`config.mk`:
```
export PLATFORM = ihp-sg13g2
export DESIGN_NAME = coin_acceptor
export DESIGN_NICKNAME = d
export VERILOG_FILES = /design/src/rtl/vending_pkg.sv /design/src/rtl/coin_debounce.sv /design/src/rtl/coin_acceptor.sv
export SDC_FILE = /design/constraint.sdc
export NUM_CORES = 1
export LEC_CHECK = 0
export ABC_AREA = 1
export BUFFER_PORTS_ARGS = -buffer_cell sg13g2_buf_2
export CORE_AREA = 20 20 83 86
export DETAILED_ROUTE_END_ITERATION = 12
export DIE_AREA = 0 0 103 106
export PLACE_DENSITY = 0.73
export SYNTH_ARGS = -nofsm -noshare
export SYNTH_HDL_FRONTEND = slang
export SYNTH_SLANG_ARGS = --single-unit
```
`constraint.sdc`:
```
create_clock -name clk -period 0.8 [get_ports clk]
set_input_delay 0.08 -clock clk [delete_from_list [all_inputs] [get_ports clk]]
set_output_delay 0.08 -clock clk [all_outputs]
set_load 0.01 [all_outputs]
```
`src/rtl/vending_pkg.sv`:
```
// Shared types for the vending machine front end: coin identities, their
// credit values and the coin acceptor output FSM states.
package vending_pkg;

    typedef enum logic [1:0] {
        COIN_NONE = 2'd0,
        COIN_5    = 2'd1,
        COIN_10   = 2'd2
    } coin_t;

    localparam int COIN5_UNITS  = 5;
    localparam int COIN10_UNITS = 10;

    typedef enum logic {
        ACC_IDLE = 1'b0,
        ACC_GAP  = 1'b1
    } acc_state_t;

endpackage

```
`src/rtl/coin_debounce.sv`:
```
// One coin-slot sensor line: synchroniser chain, stable-sample debouncer and
// a one-cycle pulse on every rising edge of the debounced level.
module coin_debounce #(
    parameter int SYNC_STAGES     = 2,
    parameter int DEBOUNCE_CYCLES = 16
) (
    input  logic clk,
    input  logic rst,
    input  logic raw,
    output logic level,
    output logic rise
);

    localparam int CW = $clog2(DEBOUNCE_CYCLES + 1);

    logic [SYNC_STAGES-1:0] sync_q;
    logic [CW-1:0]          cnt_q, cnt_d;
    logic                   level_q, level_d;
    logic                   rise_q, rise_d;
    logic                   s;

    // Metastability chain; raw enters at bit 0, settled value leaves at the top.
    always_ff @(posedge clk or negedge rst) begin
        if (!rst) begin
            sync_q <= '0;
        end else begin
            sync_q <= {sync_q[SYNC_STAGES-2:0], raw};
        end
    end

    assign s = sync_q[SYNC_STAGES-1];

    // Count consecutive samples that disagree with the debounced level; accept
    // the new level once enough have been seen, flagging a rise when it goes high.
    always_comb begin
        cnt_d   = cnt_q;
        level_d = level_q;
        rise_d  = 1'b0;
        if (s == level_q) begin
            cnt_d = '0;
        end else if (cnt_q == CW'(DEBOUNCE_CYCLES - 1)) begin
            level_d = s;
            cnt_d   = '0;
            rise_d  = s;
        end else begin
            cnt_d = cnt_q + 1'b1;
        end
    end

    // Debouncer state and the registered edge pulse.
    always_ff @(posedge clk or negedge rst) begin
        if (!rst) begin
            cnt_q   <= '0;
            level_q <= 1'b0;
            rise_q  <= 1'b0;
        end else begin
            cnt_q   <= cnt_d;
            level_q <= level_d;
            rise_q  <= rise_d;
        end
    end

    assign level = level_q;
    assign rise  = rise_q;

endmodule

```
`src/rtl/coin_acceptor.sv`:
```
// Coin acceptor: debounces both sensors, arbitrates coin events, keeps one
// coin pending and paces credit pulses with a fixed idle gap after each one.
module coin_acceptor
    import vending_pkg::*;
#(
    parameter int SYNC_STAGES     = 2,
    parameter int DEBOUNCE_CYCLES = 16,
    parameter int GAP_CYCLES      = 2
) (
    input  logic clk,
    input  logic rst,
    input  logic coin5_raw,
    input  logic coin10_raw,
    output logic c5,
    output logic c10,
    output logic reject,
    output logic busy
);

    localparam int GW = $clog2(GAP_CYCLES + 1);

    logic [1:0]    raw_vec;
    logic [1:0]    rise_vec;
    logic [1:0]    level_unused;

    acc_state_t    state_q, state_d;
    logic [GW-1:0] gap_q, gap_d;
    coin_t         pend_q, pend_d;
    coin_t         ev;
    coin_t         sel;
    logic          both;
    logic          c5_q, c5_d, c10_q, c10_d, reject_q, reject_d, busy_q, busy_d;

    // Bit 0 is the 5-unit line, bit 1 the 10-unit line.
    assign raw_vec = {coin10_raw, coin5_raw};

    generate
        for (genvar gi = 0; gi < 2; gi++) begin : g_line
            coin_debounce #(
                .SYNC_STAGES    (SYNC_STAGES),
                .DEBOUNCE_CYCLES(DEBOUNCE_CYCLES)
            ) u_debounce (
                .clk  (clk),
                .rst  (rst),
                .raw  (raw_vec[gi]),
                .level(level_unused[gi]),
                .rise (rise_vec[gi])
            );
        end
    endgenerate

    // Arbitration, pending slot and gap pacing; both coins at once is refused.
    always_comb begin
        both     = rise_vec[0] & rise_vec[1];
        ev       = COIN_NONE;
        if (!both && rise_vec[0]) ev = COIN_5;
        if (!both && rise_vec[1]) ev = COIN_10;
        state_d  = state_q;
        gap_d    = gap_q;
        pend_d   = pend_q;
        sel      = COIN_NONE;
        c5_d     = 1'b0;
        c10_d    = 1'b0;
        reject_d = both;
        case (state_q)
            ACC_IDLE: begin
                sel = (pend_q != COIN_NONE) ? pend_q : ev;
                if (sel != COIN_NONE) begin
                    c5_d    = (sel == COIN_5);
                    c10_d   = (sel == COIN_10);
                    state_d = ACC_GAP;
                    gap_d   = GW'(GAP_CYCLES);
                    // Serving the pending coin frees the slot for a new arrival.
                    pend_d  = (pend_q != COIN_NONE) ? ev : COIN_NONE;
                end
            end
            ACC_GAP: begin
                if (gap_q == GW'(1)) begin
                    state_d = ACC_IDLE;
                    gap_d   = '0;
                end else begin
                    gap_d = gap_q - 1'b1;
                end
                if (ev != COIN_NONE) begin
                    if (pend_q == COIN_NONE) pend_d = ev;
                    else                     reject_d = 1'b1;
                end
            end
            default: state_d = ACC_IDLE;
        endcase
        busy_d = (state_d != ACC_IDLE) || (pend_d != COIN_NONE);
    end

    // FSM state, pending coin and registered outputs.
    always_ff @(posedge clk or negedge rst) begin
        if (!rst) begin
            state_q  <= ACC_IDLE;
            gap_q    <= '0;
            pend_q   <= COIN_NONE;
            c5_q     <= 1'b0;
            c10_q    <= 1'b0;
            reject_q <= 1'b0;
            busy_q   <= 1'b0;
        end else begin
            state_q  <= state_d;
            gap_q    <= gap_d;
            pend_q   <= pend_d;
            c5_q     <= c5_d;
            c10_q    <= c10_d;
            reject_q <= reject_d;
            busy_q   <= busy_d;
        end
    end

    assign c5     = c5_q;
    assign c10    = c10_q;
    assign reject = reject_q;
    assign busy   = busy_q;

endmodule

```
==> metrics.cfg, run 1 <==
[grt]
grt_overflow_total = 0
grt_pass1_vias = 754
antenna_found_initial = 0
grt_use_total = 0.03603
grt_max_degree = 9
grt_pass1_wl_mm = 4.183

[finish]
drive_gt1_frac = 0.3730
final_cells = 126
fin_util = 0.5962
n_antenna_cell = 0
fin_nets = 131
syn_to_final_growth_pct = 11.41

[clocking]
cts_buffers = 5
htreeDepth = 2
cts_sinks = 27
cts.path.max_buffers = 2
cts_root_buf = buf_2
clk-insertion-delay-late_ps = 200
clk_pin_slew_ps = 70
cts_tree = done

[power_and_ir_drop]
pwr-share-seq = 0.740
combPwrFrac = 0.127
swShare = 0.1957
p_leak_nw = 105.1
vdd_drop_max_mv = 8.887
powerDensity_nw_per_um2 = 1288
intPower_mw = 2.330
p_clk_frac = 0.133
design_power_total_mw = 2.897
p_sw_mw = 0.5668

[worst_setup_path]
cp_cell_sequence = inv_4 > nor3_2 > nor2_2 > nand3_1 > nand2_1 > nand2_1
crit_path_max_fanout = 4
path_buf_inv = 1
r2r-start = g_line[1].u_debounce.rise
crit_path_start_kind = flop
slowest_stage = dfrbpq_2
slowest_delay_ps = 220
cpMostUsedCell = nand2_1
reg2reg_slack_ps = 50
cp-startpoint = g_line[1].u_debounce.rise
critPathCaptureType = flop
path_delay_family = simple AND/OR/NAND/NOR gates
required_ps = 890
crit_type = flop to flop
crit_arrival_ps = 840

[synthesis]
synthCells = 102
synth_compound_area_frac = 0.04942
syn_area_um2 = 2019
ys_types = 17
synth_xor_area_frac = 0.01438
muxShareOfSynthArea = 0
yosysSeqAreaShare = 0.6550
synth_comb_area_leader = simple AND/OR/NAND/NOR gates
synth_warnings = 1
ys_ff_latch = 27
postSynthAreaPerCell_um2 = 19.80
synth_simple_gate_area_share = 0.2282
syn_nets = 106

[detailed_routing]
wl_metal4_um = 43
routedWlPerCell_um = 19.79
wl_metal2_mm = 1.359
postRouteAntennaNets = 0
dr.pass1.iters = 4
drc = 0
viasPerCell = 5.841
vias = 736
detail_route.iter0.violations = 18
drt_wl_total_mm = 2.494
wl_metal3_mm = 1.091

[die]
start_util = 0.5351
die_area_um2 = 10920
std_cell_rows = 16
coreArea_um2 = 3774
nWellTaps = 0
io_pins = 8
die_y_um = 106
die_x_um = 103

[place]
place_inst = 114
port-buffer-count = 7
gp_congestion = 0.4772
hpwl_mm = 1.836

[sta]
fin_skew_ps = 4.113
maxSlewViolCount = 0
layout_min_cycle_time_ps = 754.5
period_share = 0.9432
setup_viol = 0
slew_headroom = 0.9418
drv_fanout = 0
worst_slew_pin_slew_ps = 146.0
hold_viol_final = 0
fmax_mhz = 1325

[run_status]
status = finished, final reports clean

[hold_path]
hold_path_class = input port to async pin

[run]
max-cap-violations = 0

cells in the final DEF, fill, tap and decap left out, types with 6 or more instances in the layout:
cell type and n:
inv_1 12, nor2_2 8, nor3_1 6, nand2_2 7
buf_2 14, buf_1 7, dfrbpq_1 19, nor2_1 10
dfrbpq_2 8, o21ai_1 8
cells by family (layout without fill, tap and decap cells):
| group | count (synthesis) | after routing |
|---|---|---|
| DFF | 27 | 27 |
| buffers and inverters | 16 | 40 |
| AOI/OAI and AO/OA | 11 | 11 |
| and+or+nand+nor | 46 | 46 |
| xor gates and xnor gates | 2 | 2 |
Yosys cell counts:
cell / count / share of area
a21oi_1: 3 / 0.013
dfrbpq_1: 27 / 0.65
inv_1: 11 / 0.030
inv_2: 2 / 0.0072
inv_4: 3 / 0.016
nand2_1: 4 / 0.014
nand2_2: 7 / 0.038
nand3_1: 1 / 0.0045
nand4_1: 1 / 0.0054
nor2_1: 10 / 0.036
nor2_2: 8 / 0.043
nor2b_1: 2 / 0.0090
nor3_1: 6 / 0.027
nor3_2: 5 / 0.040
nor4_1: 2 / 0.011
o21ai_1: 8 / 0.036
xor2_1: 2 / 0.014
stage by stage:
stage	TNS (ps)	area, µm²	setup WS, ps	hold WS, ps
2_1_floorplan	0	2019	119.0	112.2
6_report	0	2250	45.46	108.7
4_1_cts	0	2206	21.42	105.8
3_3_place_gp	0	2123	69.70	171.2
5_1_grt	-36.23	2250	-36.23	95.84
3_5_place_dp	0	2123	57.08	172.6
worst paths after layout:
| kind | endpoint | depth (start not counted) |
|---|---|---|
| min | gap_q[0] | 1 |
| min reg2reg | g_line[1].u_debounce.sync_q[1] | 0 |
| max | busy | 6 |
| min in group clk | g_line[1].u_debounce.sync_q[1] | 0 |
| max reg2reg | busy | 6 |
| max in group asynchronous | g_line[1].u_debounce.cnt_q[2] | 2 |
repair_timing:
item,in CTS,in global routing
hold endpoints to repair,2,0
hold buffers,2,0
resized for setup,0,8
setup endpoints to repair,0,8
setup buffers,0,4
per-layer routing:
metal	vias up	global-route usage	share of wire
Metal1	395	-	-
Metal2	325	0.09747	0.54
Metal3	16	0.05332	0.44
Metal4	0	0	0.017
Metal5	-	0	0
final cells by class:
type                       count  area (µm²)
timing repair buffer          18       165.1
inverter                      16       107.1
sequential                    27        1337
clock buffer                   5       45.36
multi-input combinational     59       589.7
clock inverter                 1       5.443
fill                         199        1524
power groups by stage:
stage | sequential [mW] | clock [mW] | combinational, mW
global route | 2.15 | 0.449 | 0.420
CTS | 2.13 | 0.402 | 0.369
finish | 2.14 | 0.385 | 0.369
detailed placement | 2.17 | 0 | 0.357
floorplan | 2.16 | 0 | 0.235
global placement | 2.16 | 0 | 0.346
sequential cells by signal, indices dropped and copies added (netlist names):
signal	flops
g_line.u_debounce.cnt_q	10
g_line.u_debounce.sync_q	4
g_line.u_debounce.level	2
g_line.u_debounce.rise	2
gap_q	2
pend_q	2
busy	1
c10	1
c5	1
reject	1
state_q	1
Power figures use the tool's default switching activity.
==> run 2: changes to the inputs <==
- CELL_PAD_IN_SITES_DETAIL_PLACEMENT: not set -> 1
- CELL_PAD_IN_SITES_GLOBAL_PLACEMENT: not set -> 1
- CORE_AREA: 20 20 83 86 -> not set
- CORE_MARGIN: not set -> 20
- CORE_UTILIZATION: not set -> 47
- DIE_AREA: 0 0 103 106 -> not set
- PLACE_DENSITY: 0.73 -> 0.79
==> run 2 against run 1 <==
Final cell count grew 3.2%. Clock power rose by 3%. Core utilization decreased by 1.7 points. Power rose by 2.1%. Critical path type unchanged. Largest cell class unchanged. Largest power group unchanged. Highest routed layer unchanged.
==> metrics.cfg, run 2 (synthesis gave the netlist of run 1 again) <==
[sta]
maxSlewViolCount = 0  ; unchanged
fmax_mhz = 1294  ; was 1325 MHz
setup_viol = 0  ; unchanged
drv_fanout = 0  ; unchanged
layout_min_cycle_time_ps = 772.9  ; was 754.5 ps
holdWs_ps = 110.7  ; was 108.7 ps
fin_skew_ps = 3.726  ; was 4.113 ps
slew_headroom = 0.9345  ; was 0.9418
rsz0062_at_grt = true
period_share = 0.9661  ; was 0.9432
hold_viol_final = 0  ; unchanged
worst_slew_pin_slew_ps = 164.3  ; was 146.0 ps

[die]
nWellTaps = 0  ; unchanged
coreArea_um2 = 3948  ; was 3774 µm²
die_x_um = 105.6  ; was 103 µm
die_area_um2 = 11140  ; was 10920 µm²
std_cell_rows = 16  ; unchanged
die_y_um = 105.6  ; was 106 µm
start_util = 0.5115  ; was 0.5351
io_pins = 8  ; unchanged

[power_and_ir_drop]
p_leak_nw = 105.0  ; was 105.1 nW
powerDensity_nw_per_um2 = 1293  ; was 1288 nW/µm²
vdd_drop_max_mv = 12.10  ; was 8.887 mV

[clocking]
cts.path.max_buffers = 2  ; unchanged
cts_tree = done  ; unchanged
cts_root_buf = buf_2  ; unchanged
clk_pin_slew_ps = 70  ; about the same
cts_sinks = 27  ; unchanged
clk-insertion-delay-late_ps = 200  ; about the same
cts_buffers = 5  ; unchanged
htreeDepth = 2  ; unchanged

[detailed_routing]
vias = 756  ; was 736
detail_route.iter0.violations = 76  ; was 18
drc = 0  ; unchanged
routedWlPerCell_um = 21.88  ; was 19.79 µm
drt_wl_total_mm = 2.844  ; was 2.494 mm
dr.pass1.iters = 4  ; unchanged
wl_metal4_um = 66  ; was 43 µm
viasPerCell = 5.815  ; was 5.841
postRouteAntennaNets = 0  ; unchanged
wl_metal3_mm = 1.109  ; was 1.091 mm
wl_metal2_mm = 1.667  ; was 1.359 mm

[finish]
fin_util = 0.5795  ; was 0.5962
mostFrequentLayoutCell = dfrbpq_1  ; unchanged
design_area_um2 = 2288  ; was 2250 µm²
top_regs = g_line.u_debounce.cnt_q: 10 flops, g_line.u_debounce.sync_q: 4 flops  ; unchanged
top_register = g_line.u_debounce.cnt_q  ; unchanged
fin_nets = 135  ; was 131
n_antenna_cell = 0  ; unchanged
syn_to_final_growth_pct = 13.30  ; was 11.41%
largest_reg_flops = 10  ; unchanged
final_cell_mix = dfrbpq_1, buf_2, inv_1, buf_1  ; was dfrbpq_1, buf_2, inv_1
drive_gt1_frac = 0.3846  ; was 0.3730

[worst_setup_path]
r2r-start = g_line[0].u_debounce.cnt_q[0]  ; was g_line[1].u_debounce.rise
required_ps = 890  ; about the same
reg2reg_slack_ps = 30  ; was 50 ps
crit_path_start_kind = flop  ; unchanged
r2r-end = g_line[0].u_debounce.level  ; was busy
crit_type = flop to flop  ; unchanged
critPathCaptureType = flop  ; unchanged
crit_path_max_fanout = 4  ; unchanged
crit_arrival_ps = 860  ; was 840 ps
r2r_cells = 6  ; unchanged
cp-startpoint = g_line[0].u_debounce.cnt_q[0]  ; was g_line[1].u_debounce.rise

[grt]
grt_max_degree = 9  ; unchanged
grt_use_total = 0.03928  ; was 0.03603
antenna_found_initial = 0  ; unchanged
grt_pass1_vias = 749  ; was 754
grt_pass1_wl_mm = 4.557  ; was 4.183 mm
grt_overflow_total = 0  ; unchanged

[hold_path]
hold_path_class = input port to async pin  ; unchanged

[place]
port-buffer-count = 7  ; unchanged
gp_congestion = 0.4727  ; was 0.4772
placed_area_um2 = 2123  ; unchanged
hpwl_mm = 2.061  ; was 1.836 mm

[run]
max-cap-violations = 0  ; unchanged

[run_status]
status = finished, final reports clean  ; unchanged

run 2: changes by cell type in the layout (fill, tap and decap cells not counted), sizes merged:
cell	delta
buf	+4
run 2: worst max-delay path, cell delays in order, from the launching register on:
cell	delay [ps]
dfrbpq_2	210
nand2_2	60
inv_4	30
nand2_2	70
nor3_2	110
buf_1	110
o21ai_1	70
run 2: what timing repair did:
action,4_1_cts,5_1_grt
pin swaps,2,3
endpoints found under the setup margin,3,10
cloned,0,0
resized for setup,2,9
endpoints found under the hold margin,2,0
setup buffers,2,6
hold buffers,2,0
run 2: per-stage QoR:
| stage | power (mW) | worst slack [ps] | setup TNS [ps] | cells |
|---|---|---|---|---|
| after global placement | 2.511 | 66.17 | 0 | 114 |
| after CTS | 2.934 | 1.149 | 0 | 124 |
| after global routing | 3.082 | -42.85 | -163.0 | 130 |
| after detailed placement | 2.550 | 17.68 | 0 | 114 |
| after floorplan | 2.397 | 119.0 | 0 | 102 |
| final | 2.958 | 27.13 | 0 | 130 |
run 2: routing by layer:
metal   global-route usage  share of wire  vias up
Metal1                   -              -      404
Metal2              0.1084           0.59      345
Metal3             0.05554           0.39        7
Metal5                   0              0        -
Metal4           0.0004460          0.023        0
run 2: cell type report:
| class | count | area (µm²) |
|---|---|---|
| clock inverter | 1 | 5.443 |
| sequential | 27 | 1337 |
| multi-input combinational | 59 | 596.9 |
| inverter | 16 | 108.9 |
| clock buffer | 5 | 45.36 |
| fill | 248 | 1660 |
| timing repair buffer | 22 | 194.1 |
run 2: worst max path at each step:
stage,end,slack (ps),cells past startpoint
2_1_floorplan,busy,120,6
3_3_place_gp,busy,70,5
3_5_place_dp,busy,20,6
4_1_cts,g_line[0].u_debounce.level,1,6
5_1_grt,gap_q[1],-40,6
6_report,g_line[0].u_debounce.level,30,6
run 2: power breakdown:
group / switching [mW] / internal, mW
logic: 0.252 / 0.164
registers: 0.0984 / 2.05
clock network: 0.268 / 0.130
